[config.mk]
export PLATFORM = ihp-sg13g2
export DESIGN_NAME = mirfak_bus_arbiter
export DESIGN_NICKNAME = d
export VERILOG_FILES = /design/src/rtl/mirfak_bus_arbiter.sv
export SDC_FILE = /design/constraint.sdc
export NUM_CORES = 1
export LEC_CHECK = 0
export BUFFER_PORTS_ARGS = -buffer_cell sg13g2_buf_2
export CELL_PAD_IN_SITES_DETAIL_PLACEMENT = 1
export CELL_PAD_IN_SITES_GLOBAL_PLACEMENT = 1
export CORE_MARGIN = 18
export CORE_UTILIZATION = 17
export CTS_CLUSTER_DIAMETER = 150
export DETAILED_ROUTE_END_ITERATION = 7
export GPL_ROUTABILITY_DRIVEN = 0
export PLACE_DENSITY_LB_ADDON = 0.1
export SYNTH_ARGS = -nofsm -noshare
export SYNTH_HDL_FRONTEND = slang
export SYNTH_SLANG_ARGS = --single-unit
[constraint.sdc]
create_clock -name clk_i -period 2.1 [get_ports clk_i]
set_input_delay 0.21 -clock clk_i [delete_from_list [all_inputs] [get_ports clk_i]]
set_output_delay 0.21 -clock clk_i [all_outputs]
set_load 0.005 [all_outputs]
[src/rtl/mirfak_bus_arbiter.sv]
`default_nettype none
// ============================================================================
// Module   : mirfak_bus_arbiter
// Purpose  : Two-master / one-slave Wishbone classic arbiter. The instruction
//            fetch port (iport) and the load/store port (dport) share one
//            memory port. A grant is held for a whole transaction. dport has
//            priority, and a burst counter stops iport from being starved.
// Ports    : clk_i, rstn_i                 clock, async active-low reset
//            iport_*_i / dport_*_i         master request side (addr, dat_w,
//                                          sel, we, cyc, stb)
//            iport_*_o / dport_*_o         master response side (dat_r, ack,
//                                          err)
//            bus_*_o                       slave request side
//            bus_dat_r_i, bus_ack_i,
//            bus_err_i                     slave response side
// Revision : 1.0 - initial release
// ============================================================================
module mirfak_bus_arbiter #(
    parameter int MAX_DATA_BURST = 4
) (
    input  logic        clk_i,
    input  logic        rstn_i,

    input  logic [31:0] iport_addr_i,
    input  logic [31:0] iport_dat_w_i,
    input  logic [3:0]  iport_sel_i,
    input  logic        iport_we_i,
    input  logic        iport_cyc_i,
    input  logic        iport_stb_i,
    output logic [31:0] iport_dat_r_o,
    output logic        iport_ack_o,
    output logic        iport_err_o,

    input  logic [31:0] dport_addr_i,
    input  logic [31:0] dport_dat_w_i,
    input  logic [3:0]  dport_sel_i,
    input  logic        dport_we_i,
    input  logic        dport_cyc_i,
    input  logic        dport_stb_i,
    output logic [31:0] dport_dat_r_o,
    output logic        dport_ack_o,
    output logic        dport_err_o,

    output logic [31:0] bus_addr_o,
    output logic [31:0] bus_dat_w_o,
    output logic [3:0]  bus_sel_o,
    output logic        bus_we_o,
    output logic        bus_cyc_o,
    output logic        bus_stb_o,
    input  logic [31:0] bus_dat_r_i,
    input  logic        bus_ack_i,
    input  logic        bus_err_i
);

    localparam int DCNT_W = $clog2(MAX_DATA_BURST + 1);
    localparam logic [DCNT_W-1:0] c_max_burst = DCNT_W'(MAX_DATA_BURST);

    typedef enum logic [1:0] {
        ST_IDLE  = 2'd0,
        ST_GNT_I = 2'd1,
        ST_GNT_D = 2'd2
    } state_t;

    state_t            r_state;
    state_t            w_state_nxt;
    logic [DCNT_W-1:0] r_dcnt;
    logic [DCNT_W-1:0] w_dcnt_nxt;
    logic [DCNT_W-1:0] w_dcnt_inc;
    logic              w_req_i;
    logic              w_req_d;

    assign w_req_i = iport_cyc_i & iport_stb_i;
    assign w_req_d = dport_cyc_i & dport_stb_i;

    // Saturating increment of the consecutive-dport-grant counter.
    assign w_dcnt_inc = (r_dcnt == c_max_burst) ? r_dcnt : r_dcnt + DCNT_W'(1);

    // Read data goes to both masters; each one qualifies it with its own ack.
    assign iport_dat_r_o = bus_dat_r_i;
    assign dport_dat_r_o = bus_dat_r_i;

    always_ff @(posedge clk_i or negedge rstn_i) begin
        if (!rstn_i) begin
            r_state <= ST_IDLE;
            r_dcnt  <= '0;
        end else begin
            r_state <= w_state_nxt;
            r_dcnt  <= w_dcnt_nxt;
        end
    end

    always_comb begin
        w_state_nxt = r_state;
        w_dcnt_nxt  = r_dcnt;
        bus_addr_o  = 32'h0;
        bus_dat_w_o = 32'h0;
        bus_sel_o   = 4'h0;
        bus_we_o    = 1'b0;
        bus_cyc_o   = 1'b0;
        bus_stb_o   = 1'b0;
        iport_ack_o = 1'b0;
        iport_err_o = 1'b0;
        dport_ack_o = 1'b0;
        dport_err_o = 1'b0;

        case (r_state)
            ST_IDLE: begin
                // dport wins unless iport is waiting and dport already used
                // its full burst allowance.
                if (w_req_d && (!w_req_i || (r_dcnt < c_max_burst))) begin
                    w_state_nxt = ST_GNT_D;
                    w_dcnt_nxt  = w_req_i ? w_dcnt_inc : '0;
                end else if (w_req_i) begin
                    w_state_nxt = ST_GNT_I;
                    w_dcnt_nxt  = '0;
                end
            end

            ST_GNT_I: begin
                bus_addr_o  = iport_addr_i;
                bus_dat_w_o = iport_dat_w_i;
                bus_sel_o   = iport_sel_i;
                bus_we_o    = iport_we_i;
                bus_cyc_o   = iport_cyc_i;
                bus_stb_o   = iport_stb_i & iport_cyc_i;
                // A master that dropped cyc has abandoned the cycle; a late
                // slave response must not reach it.
                iport_ack_o = bus_ack_i & iport_cyc_i;
                iport_err_o = bus_err_i & iport_cyc_i;
                if (!iport_cyc_i || bus_ack_i || bus_err_i) begin
                    w_state_nxt = ST_IDLE;
                end
            end

            ST_GNT_D: begin
                bus_addr_o  = dport_addr_i;
                bus_dat_w_o = dport_dat_w_i;
                bus_sel_o   = dport_sel_i;
                bus_we_o    = dport_we_i;
                bus_cyc_o   = dport_cyc_i;
                bus_stb_o   = dport_stb_i & dport_cyc_i;
                dport_ack_o = bus_ack_i & dport_cyc_i;
                dport_err_o = bus_err_i & dport_cyc_i;
                if (!dport_cyc_i || bus_ack_i || bus_err_i) begin
                    w_state_nxt = ST_IDLE;
                end
            end

            default: begin
                w_state_nxt = ST_IDLE;
            end
        endcase
    end

endmodule
`default_nettype wire

# Word-level counts from Yosys, hierarchy flattened
# Index checks and enable logic that the tools add are counted.
[word_totals] regBits=5 input_bits=178 output_inout_bits=139 word_cells=49
[op_classes] n_addsub=1 order_cmp=1 n_eq_ne=7 n_mux=19 bitwise_logic=6 n_reduce_logical=13
[ops] op="one-hot mux 32 bit (2 select lines)" count=2
[ops] op="2-to-1 mux 3 bit" count=4
[ops] op="2-to-1 mux 2 bit" count=4
[ops] op="one-hot mux 4 bit (2 select lines)" count=1
[ops] op="bitwise AND 1 bit" count=6
[ops] op="!= test 3 bit (second input constant)" count=2
[ops] op="one-hot mux 1 bit (2 select lines)" count=3
[ops] op="one-hot mux 2 bit (3 select lines)" count=1
[ops] op="AND reduction 3 bit" count=2
[ops] op="logical OR 1 bit" count=5
[ops] op="2-to-1 mux 1 bit" count=4
[ops] op="!= test 2 bit (second input constant)" count=2
[ops] op="adder 3 x 1 -> 3 bit (second input constant)" count=1
[ops] op="== test 3 bit (second input constant)" count=1
[ops] op="logical NOT 1 bit" count=3
[ops] op="< comparator 3 bit (second input constant)" count=1
[ops] op="== test 2 x 1 -> 1 bit (second input constant)" count=1
[ops] op="== test 2 bit (second input constant)" count=1
[ops] op="logical NOT 2 bit" count=1
[ops] op="nonzero test 2 bit" count=1
[ops] op="logical AND 1 bit" count=1

# Depth between registers and ports, before layout
# Gate-level depths: netlist of the first run.
[depth] word_depth=6 mapped_depth=5

# Least setup slack after synthesis of the first run
# No wires, ideal clock.
[synth_path] path_type="register to output" from="register r_state[1]" to="output port bus_stb_o" arrival_ps=667 slack_ps=1223 path_stages_with_launch=6 n_path_buf=2 cell_sequence="dfrbpq_1 > nor2b_1 > buf_8 > buf_8 > nand3_1 > nand2_1"
[synth_between] elab_chain_cells=2 elab_cells_between_ends=3 classes_between="eq/ne: 2; mux: 1"
[synth_rtl] element="start, declared" line_no="64" text="state_t r_state;"
[synth_rtl] element="start signal, assigned" line_no="87" text="r_state <= w_state_nxt;"
[synth_rtl] element="== test 2 bit / == test 2 x 1 -> 1 bit (equally long branches)" line_no="106" text="case (r_state)"
[synth_rtl] element="one-hot mux 1 bit (2 select lines) (*)" line_no="106"
[synth_rtl] element="end, declared" line_no="49" text="output logic bus_stb_o,"
# Mark *: on every way between the ends. The rest lies on a longest branch, timed or not.

# Worst setup path after layout of the first run
[layout_path] from="register r_state[1]" to="output port bus_sel_o[2]"
[layout_between] elab_chain_cells=2 elab_cells_between_ends=3 classes_between="eq/ne: 2; mux: 1"
[layout_rtl] element="== test 2 bit / == test 2 x 1 -> 1 bit (equally long branches)" line_no="106"
[layout_rtl] element="one-hot mux 4 bit (2 select lines) (*)" line_no="106"
[layout_rtl] element="end, declared" line_no="46" text="output logic [3:0] bus_sel_o,"
# Marked as above.

==> results of run 1 <==
==> placed cells by master (no fill, tap or decap) <==
cell type  synthesis  layout
dfrbpq_1           5       5
nand3_1            4       4
o21ai_1            4       4
or4_1              1       1
and2_1             6       6
nand4_1            1       1
or3_2              1       1
buf_2              0     220
nand2_1            3       3
inv_1             72      73
buf_4              0       3
nor2b_1            6       6
or2_2              1       1
buf_1             64      21
or3_1              1       1
a22oi_1           72      72
nor2_1             1       1
nand3b_1           1       1
or2_1              1       1
nor3_1             1       1
==> final timing paths <==
path | from | end | slack, ns | cells past startpoint
worst max-delay path | r_state[1]$_DFFE_PN0P_ | bus_sel_o[2] | 0.52 | 6
worst min-delay path | dport_stb_i | r_state[1]$_DFFE_PN0P_ | 0.25 | 3
worst max register to register | r_state[0]$_DFFE_PN0P_ | r_dcnt[1]$_DFFE_PN0P_ | 1.26 | 3
worst min register to register | r_dcnt[0]$_DFFE_PN0P_ | r_dcnt[0]$_DFFE_PN0P_ | 0.31 | 1
max in group asynchronous | rstn_i | r_dcnt[2]$_DFFE_PN0P_ | 1.81 | 1
min in group asynchronous | rstn_i | r_dcnt[1]$_DFFE_PN0P_ | 0.27 | 1
==> layer usage <==
metal | vias up | GRT usage
Metal5 | - | 0
Metal2 | 972 | 0.167
Metal4 | 0 | 0
Metal3 | 10 | 0.101
Metal1 | 1128 | -
==> sequential cells by signal (all words and copies together) (netlist names) <==
name / cells
r_dcnt: 3
r_state: 2
==> cell usage after synthesis (3+ instances only) <==
master | n | area [um^2]
buf_8 | 16 | 377
nor2b_1 | 6 | 54.4
o21ai_1 | 4 | 36.3
a22oi_1 | 72 | 781
nand2_1 | 3 | 21.8
and2_1 | 6 | 54.4
nand3_1 | 4 | 36.3
buf_1 | 64 | 464
inv_1 | 72 | 392
dfrbpq_1 | 5 | 245
==> metrics by stage <==
| step | setup slack, ns | util | hold slack [ns] | power [W] |
|---|---|---|---|---|
| global route | 0.358 | 0.265 | 0.268 | 0.000576 |
| floorplan | 1.22 | - | 0.278 | 0.000319 |
| finish | 0.523 | 0.265 | 0.247 | 0.000533 |
| CTS | 0.496 | 0.265 | 0.246 | 0.000540 |
| global placement | 0.723 | 0.262 | 0.302 | 0.000457 |
| detailed placement | 0.673 | 0.262 | 0.308 | 0.000457 |
==> where the power goes <==
| group | total (W) | switching [W] | internal [W] |
|---|---|---|---|
| combinational | 0.000308 | 0.000141 | 0.000167 |
| clock | 0.0000804 | 0.0000264 | 0.0000534 |
| sequential | 0.000145 | 0.00000432 | 0.000141 |
| total | 0.000533 | 0.000171 | 0.000361 |
==> worst max-delay path, delay by kind of cell (launching register included) <==
kind	cells	cell delay [ns]
buf+inv	4	0.57
compound gates	1	0.10
simple gates	1	0.30
flops	1	0.23
==> logic make-up (layout without fill, tap and decap cells) <==
group | after synthesis | count (layout) | share of synthesized area
buf+inv | 152 | 317 | 0.481
compound gates | 76 | 76 | 0.319
simple gates | 28 | 28 | 0.105
flops | 5 | 5 | 0.0955
==> area by class of cell <==
type	count	share of cell area
timing repair buffer	241	0.548
sequential	5	0.0624
multi-input combinational	104	0.278
clock buffer	3	0.0111
clock inverter	1	0.00139
inverter	72	0.0999
==> results.yml, run 1 <==
routing:
  drt_iter0_markers: 84
  drt-total-wl_um: 13100
  wl_per_cell_um: 30.7
  final_antenna_net_count: 0
  vias: 2110
  top_layer_used: "Metal4"
  dr.pass1.iters: 4
  wl_metal2_um: 7440
  vias_per_cell: 4.95
  wl_metal3_um: 5540
  drcViolationCount: 0
  wl_metal4_um: 87
sta:
  post-route-period-util: 0.751
  slew_viol_final: 0
  fin_skew_ns: 0.000261
  max_slew.worst_pin.slew_ns: 0.289
  finalSetupViolCount: 0
  fin_tns_setup_ns: 0
  drv_fanout: 0
  rsz0062_at_grt: "no"
  period_minus_slack_ns: 1.58
  slew_headroom: 0.885
  hold_viol: 0
  fmax_mhz: 634
floorplan:
  die_y_um: 159
  coreArea_um2: 14800
  start_util: 0.173
  row_count: 32
  nWellTaps: 0
  chipWidth_um: 159
  io_pins: 317
  die_area_um2: 25200
placed_design:
  io_buffer_count: 220
  dpl.hpwl_um: 11900
  placed_area_um2: 3870
  dp.cells: 422
hold_path:
  worstHoldPathType: "input port to flip-flop"
finish:
  layout-drive-gt1-share: 0.528
  seq_area_um2: 245
  syn_to_final_growth_pct: 52.8
  fin_cells: 426
  finalNetCount: 605
  finalInstanceArea_um2: 3920
  multi_input_area_um2: 1090
  diodes: 0
  num-fill-cells: 1236
synthesis:
  syn_inst: 261
  ys.flop_type: "dfrbpq_1"
  yosys_warnings: 1
  syn_area_um2: 2570
  ys_seq_area_frac: 0.0955
  synth_fp_nets: 439
  syn_area_per_cell_um2: 9.84
  synth_cell_types: 19
  ys_ff_latch: 5
  ys_area_um2: 2560
global_routing:
  grt_first_pass_wirelength_um: 18200
  grt.overflow.total: 0
  grt_max_degree: 9
  grt_usage: 0.0649
  grt_pass1_vias: 2213
  grt_antenna_before_repair: 0
setup_path:
  slowest_delay_ns: 0.30
  critPathLaunchType: "flip-flop"
  timing.critical_path.mode_cell: "buf_1"
  endpoint_kind: "primary output"
  critPathMaxFanout: 8
  required_ns: 1.89
  arrival_ns: 1.37
  cp_cell_sequence: "nor2b_1 > buf_1 > buf_1 > a22oi_1 > inv_1 > buf_2"
  worstSetupPathType: "flip-flop to primary output"
  critical-path-slowest-cell: "nor2b_1"
clock_network:
  cts_made_buffers: 3
  ctsHoldBuffers: 0
  clk_pin_slew_ns: 0.03
  clk_latency_ns: 0.16
  clk_path_buf_depth: 2
  cts_resized: 0
  clock_sinks: 5
  cts_htree_levels: 1
  tritoncts: "done"
  cts_setup_buffers: 0
  ctsRootBufferMaster: "buf_4"
outcome:
  outcome: "completed"
run:
  cap_violations: 0
power:
  power_leakage_nw: 653
  powerDensity_nw_per_um2: 136
  max-vdd-ir-drop_mv: 1.25
Power figures use the tool's default switching activity.
==> run 2, diff against run 1 <==
--- a/config.mk
+++ b/config.mk
@@ -9,7 +9,7 @@
 export CELL_PAD_IN_SITES_DETAIL_PLACEMENT = 1
 export CELL_PAD_IN_SITES_GLOBAL_PLACEMENT = 1
 export CORE_MARGIN = 18
-export CORE_UTILIZATION = 17
+export CORE_UTILIZATION = 16
 export CTS_CLUSTER_DIAMETER = 150
 export DETAILED_ROUTE_END_ITERATION = 7
 export GPL_ROUTABILITY_DRIVEN = 0
==> constraint.sdc (replaced) <==
create_clock -name clk_i -period 1.5 [get_ports clk_i]
set_input_delay 0.15 -clock clk_i [delete_from_list [all_inputs] [get_ports clk_i]]
set_output_delay 0.15 -clock clk_i [all_outputs]
set_load 0.005 [all_outputs]
==> run 2 against run 1 <==
  * Clock skew up 0.0014 ns
  * Power up 43%
  * Critical path type unchanged
  * Critical path depth up 1
  * First-iteration DRC count down 18%
  * Clock-buffer cell count unchanged
  * Non-clock buffer count up 3
  * Register-to-register slack worse by 0.61 ns
  * Cell area up 2.2%
  * Hold slack worse by 0.060 ns
  * Largest power group unchanged
  * Largest cell class unchanged
==> results.yml, run 2 (synthesis gave the netlist of run 1 again) <==
clock_network:
  clk_pin_slew_ns: 0.03
  cts_made_buffers: 3
  clk_path_buf_depth: 2
  ctsRootBufferMaster: "buf_4"
  cts_resized: 0
  cts_setup_buffers: 0
  tritoncts: "done"
  ctsHoldBuffers: 0
  clk_latency_ns: 0.16
  clock_sinks: 5
  cts_htree_levels: 1
sta:
  max_slew.worst_pin.slew_ns: 0.173
  fmax_mhz: 736
  drv_fanout: 0
  finalSetupViolCount: 0
  post-route-period-util: 0.906
  fin_tns_setup_ns: 0
  period_minus_slack_ns: 1.36
  rsz0062_at_grt: "no"
  slew_headroom: 0.931
  fin_skew_ns: 0.00165
  slew_viol_final: 0
  setup_slack_ns: 0.141
  hold_slack_ns: 0.188
  hold_viol: 0
routing:
  dr.pass1.iters: 4
  drt_iter0_markers: 69
  drt-total-wl_um: 13000
  vias_per_cell: 5.01
  wl_per_cell_um: 30.3
  final_antenna_net_count: 0
  drcViolationCount: 0
  vias: 2150
setup_path:
  r2r-start: "r_state[0]$_DFFE_PN0P_"
  arrival_ns: 1.21
  critPathLaunchType: "flip-flop"
  reg2reg_slack_ns: 0.65
  rr_worst_depth: 3
  r2r_end: "r_dcnt[2]$_DFFE_PN0P_"
  critPathMaxFanout: 8
  endpoint_kind: "primary output"
  worstSetupPathType: "flip-flop to primary output"
  required_ns: 1.35
finish:
  diodes: 0
  finalNetCount: 608
  seq_area_um2: 245
  syn_to_final_growth_pct: 56.1
  num-fill-cells: 1322
  final_common_cell: "buf_2"
  fin_cells: 429
  regMostFlops: "r_dcnt"
  layout_common_cells: "224 x buf_2, 73 x inv_1, 72 x a22oi_1, 17 x buf_1, 6 x and2_1"
  largest_register_ffs: 3
  finalInstanceArea_um2: 4010
  layout-drive-gt1-share: 0.545
  reg_top3: "r_dcnt: 3 flops, r_state: 2 flops"
  multi_input_area_um2: 1100
global_routing:
  grt_first_pass_wirelength_um: 17700
  grt.overflow.total: 0
  grt_usage: 0.0600
  grt_pass1_vias: 2291
  grt_antenna_before_repair: 0
  grt_max_degree: 9
placed_design:
  io_buffer_count: 220
  dp.cells: 425
  dpl.hpwl_um: 11900
  placed_area_um2: 3950
  pre_cts_ws_ns: 0.243
floorplan:
  io_pins: 317
  start_util: 0.163
  coreArea_um2: 15700
  die_area_um2: 26500
  die_y_um: 163
  row_count: 33
  chipWidth_um: 163
  nWellTaps: 0
power:
  power_leakage_nw: 708
  max-vdd-ir-drop_mv: 2.41
  powerDensity_nw_per_um2: 191
hold_path:
  min-delay-start: "dport_stb_i"
  worstHoldPathType: "input port to flip-flop"
  hold_end: "r_state[1]$_DFFE_PN0P_"
  hold_depth: 3
run:
  cap_violations: 0
outcome:
  outcome: "completed"
## run 2: changes by cell type in the layout (fill, tap and decap cells not counted), sizes merged
cell / change
buf: +3
## run 2: worst max-delay path by stage
stage | start | endpoint | depth (start not counted)
after floorplan | r_state[1]$_DFFE_PN0P_ | bus_stb_o | 5
after global placement | r_state[0]$_DFFE_PN0P_ | bus_dat_w_o[27] | 7
after detailed placement | r_state[0]$_DFFE_PN0P_ | bus_addr_o[2] | 7
after CTS | r_state[0]$_DFFE_PN0P_ | bus_addr_o[2] | 7
after global routing | r_state[0]$_DFFE_PN0P_ | bus_addr_o[2] | 7
final | r_state[0]$_DFFE_PN0P_ | bus_dat_w_o[26] | 7
## run 2: routing by layer
metal / GRT usage / up-vias / wire length (um)
Metal1: - / 1135 / -
Metal2: 0.152 / 995 / 7220
Metal5: 0 / - / 0
Metal4: 0.000862 / 0 / 87
Metal3: 0.0943 / 20 / 5690
## run 2: metrics by stage
step	power [W]	util
2_1_floorplan	0.000447	-
3_5_place_dp	0.000656	0.251
5_1_grt	0.000824	0.255
4_1_cts	0.000772	0.254
3_3_place_gp	0.000655	0.251
6_report	0.000764	0.255
## run 2: critical path, cell delays in order, from the launching register on
cell and delay, ns:
dfrbpq_1 0.24, nor2b_2 0.17, buf_8 0.11, buf_2 0.12, buf_1 0.18, a22oi_1 0.11
inv_1 0.04, buf_2 0.08
## run 2: cell type report
class / count / share of cell area
Sequential cell: 5 / 0.0611
Clock buffer: 3 / 0.0109
Inverter: 72 / 0.0978
Clock inverter: 1 / 0.00136
Multi-Input combinational cell: 104 / 0.273
Timing Repair Buffer: 244 / 0.555
## run 2: power breakdown
part           switching (W)  internal [W]  total [W]
sequential        0.00000605      0.000197   0.000203
combinational       0.000199      0.000248   0.000448
clock              0.0000378     0.0000748   0.000113
total               0.000243      0.000520   0.000764
==> run 3, diff against run 2 <==
--- a/config.mk
+++ b/config.mk
@@ -6,6 +6,7 @@
 export NUM_CORES = 1
 export LEC_CHECK = 0
 export BUFFER_PORTS_ARGS = -buffer_cell sg13g2_buf_2
+export CAP_MARGIN = 10
 export CELL_PAD_IN_SITES_DETAIL_PLACEMENT = 1
 export CELL_PAD_IN_SITES_GLOBAL_PLACEMENT = 1
 export CORE_MARGIN = 18
@@ -13,7 +14,7 @@
 export CTS_CLUSTER_DIAMETER = 150
 export DETAILED_ROUTE_END_ITERATION = 7
 export GPL_ROUTABILITY_DRIVEN = 0
-export PLACE_DENSITY_LB_ADDON = 0.1
+export PLACE_DENSITY = 0.95
 export SYNTH_ARGS = -nofsm -noshare
 export SYNTH_HDL_FRONTEND = slang
 export SYNTH_SLANG_ARGS = --single-unit
==> run 3 against run 2 <==
  * Clock skew hardly changed
  * Clock-buffer cell count is the same
  * First-iteration DRC count is 36% higher
==> results.yml, run 3 (synthesis gave the netlist of run 1 again) <==
outcome:
  outcome: "completed"
floorplan:
  coreArea_um2: 15700
  io_pins: 317
  start_util: 0.163
  nWellTaps: 0
  die_area_um2: 26500
  die_y_um: 163
  chipWidth_um: 163
  row_count: 33
setup_path:
  critPathMaxFanout: 7
  timing.critical_path.mode_cell: "buf_1"
  cp_cell_sequence: "nor2b_1 > buf_8 > buf_1 > buf_1 > a22oi_1 > inv_1 > buf_2"
  reg2reg_slack_ns: 0.65
  slowest_delay_ns: 0.25
  r2r-start: "r_state[1]$_DFFE_PN0P_"
  worstSetupPathType: "flip-flop to primary output"
  arrival_ns: 1.18
  endpoint_kind: "primary output"
  critical-path-slowest-cell: "dfrbpq_1"
  critPathLaunchType: "flip-flop"
  rr_worst_depth: 3
  required_ns: 1.35
  r2r_end: "r_dcnt[2]$_DFFE_PN0P_"
clock_network:
  clk_path_buf_depth: 2
  cts_made_buffers: 3
  ctsRootBufferMaster: "buf_4"
  clock_sinks: 5
  clk_pin_slew_ns: 0.03
  cts_htree_levels: 1
  clk_latency_ns: 0.16
  tritoncts: "done"
  ctsHoldBuffers: 0
  cts_resized: 0
  cts_setup_buffers: 0
power:
  max-vdd-ir-drop_mv: 2.30
  powerDensity_nw_per_um2: 190
  power_leakage_nw: 707
finish:
  final_common_cell: "buf_2"
  finalNetCount: 610
  reg_top3: "r_dcnt: 3 flops, r_state: 2 flops"
  layout_common_cells: "225 x buf_2, 73 x inv_1, 72 x a22oi_1, 18 x buf_1"
  diodes: 0
  layout-drive-gt1-share: 0.541
  finalInstanceArea_um2: 4020
  regMostFlops: "r_dcnt"
  largest_register_ffs: 3
  syn_to_final_growth_pct: 56.5
  num-fill-cells: 1312
routing:
  vias: 2106
  wl_per_cell_um: 29.5
  drt_iter0_markers: 94
  drt-total-wl_um: 12700
  dr.pass1.iters: 4
  drcViolationCount: 0
  final_antenna_net_count: 0
  vias_per_cell: 4.89
sta:
  period_minus_slack_ns: 1.33
  drv_fanout: 0
  fin_skew_ns: 0.00188
  max_slew.worst_pin.slew_ns: 0.177
  fmax_mhz: 750
  slew_headroom: 0.929
  post-route-period-util: 0.889
  rsz0062_at_grt: "no"
  slew_viol_final: 0
  fin_tns_setup_ns: 0
  finalSetupViolCount: 0
  hold_viol: 0
  hold_slack_ns: 0.206
hold_path:
  worstHoldPathType: "input port to asynchronous set/reset pin"
global_routing:
  grt.overflow.total: 0
  grt_first_pass_wirelength_um: 17400
  grt_pass1_vias: 2253
  grt_max_degree: 9
  grt_usage: 0.0587
  grt_antenna_before_repair: 0
placed_design:
  dpl.hpwl_um: 11600
  placed_area_um2: 3970
  io_buffer_count: 220
run:
  cap_violations: 0
## run 3: power by group
| group | internal, W | switching, W |
|---|---|---|
| Clock | 0.0000747 | 0.0000358 |
| Combinational | 0.000248 | 0.000200 |
| Sequential | 0.000197 | 0.00000612 |
| Total | 0.000519 | 0.000242 |
## run 3: through the flow
step / cells / util / setup slack (ns) / power, W
after floorplan: 261 / - / 0.683 / 0.000447
final: 431 / 0.255 / 0.167 / 0.000762
after CTS: 431 / 0.255 / 0.154 / 0.000771
after global routing: 431 / 0.255 / 0.0327 / 0.000818
after detailed placement: 427 / 0.252 / 0.334 / 0.000656
after global placement: 427 / 0.252 / 0.356 / 0.000646
## run 3: area by class of cell
cell class | count | area, um^2 | share of cell area
Sequential cell | 5 | 245 | 0.0610
Inverter | 72 | 392 | 0.0976
Clock buffer | 3 | 43.5 | 0.0108
Timing Repair Buffer | 246 | 2240 | 0.558
Multi-Input combinational cell | 104 | 1090 | 0.271
Clock inverter | 1 | 5.44 | 0.00136
## run 3: worst max path at each step
stage | from | cells after the start | end | slack, ns
global route | r_state[1]$_DFFE_PN0P_ | 6 | bus_dat_w_o[30] | 0.03
floorplan | r_state[1]$_DFFE_PN0P_ | 5 | bus_stb_o | 0.68
finish | r_state[1]$_DFFE_PN0P_ | 7 | bus_addr_o[1] | 0.17
global placement | r_state[1]$_DFFE_PN0P_ | 6 | bus_addr_o[5] | 0.36
CTS | r_state[1]$_DFFE_PN0P_ | 6 | bus_dat_w_o[30] | 0.15
detailed placement | r_state[1]$_DFFE_PN0P_ | 6 | bus_dat_w_o[30] | 0.33
## run 3: per-layer routing
metal	routed length (um)	track usage	vias up
Metal1	-	-	1141
Metal4	69	0.000517	0
Metal2	7240	0.154	950
Metal5	0	0	-
Metal3	5400	0.0880	15
## run 3: critical path, delay by kind of cell (launching register included)
kind,cells,cell delay (ns)
flip-flops,1,0.25
AND/OR/NAND/NOR,1,0.18
AO/OA/AOI/OAI,1,0.09
buffers and inverters,5,0.51
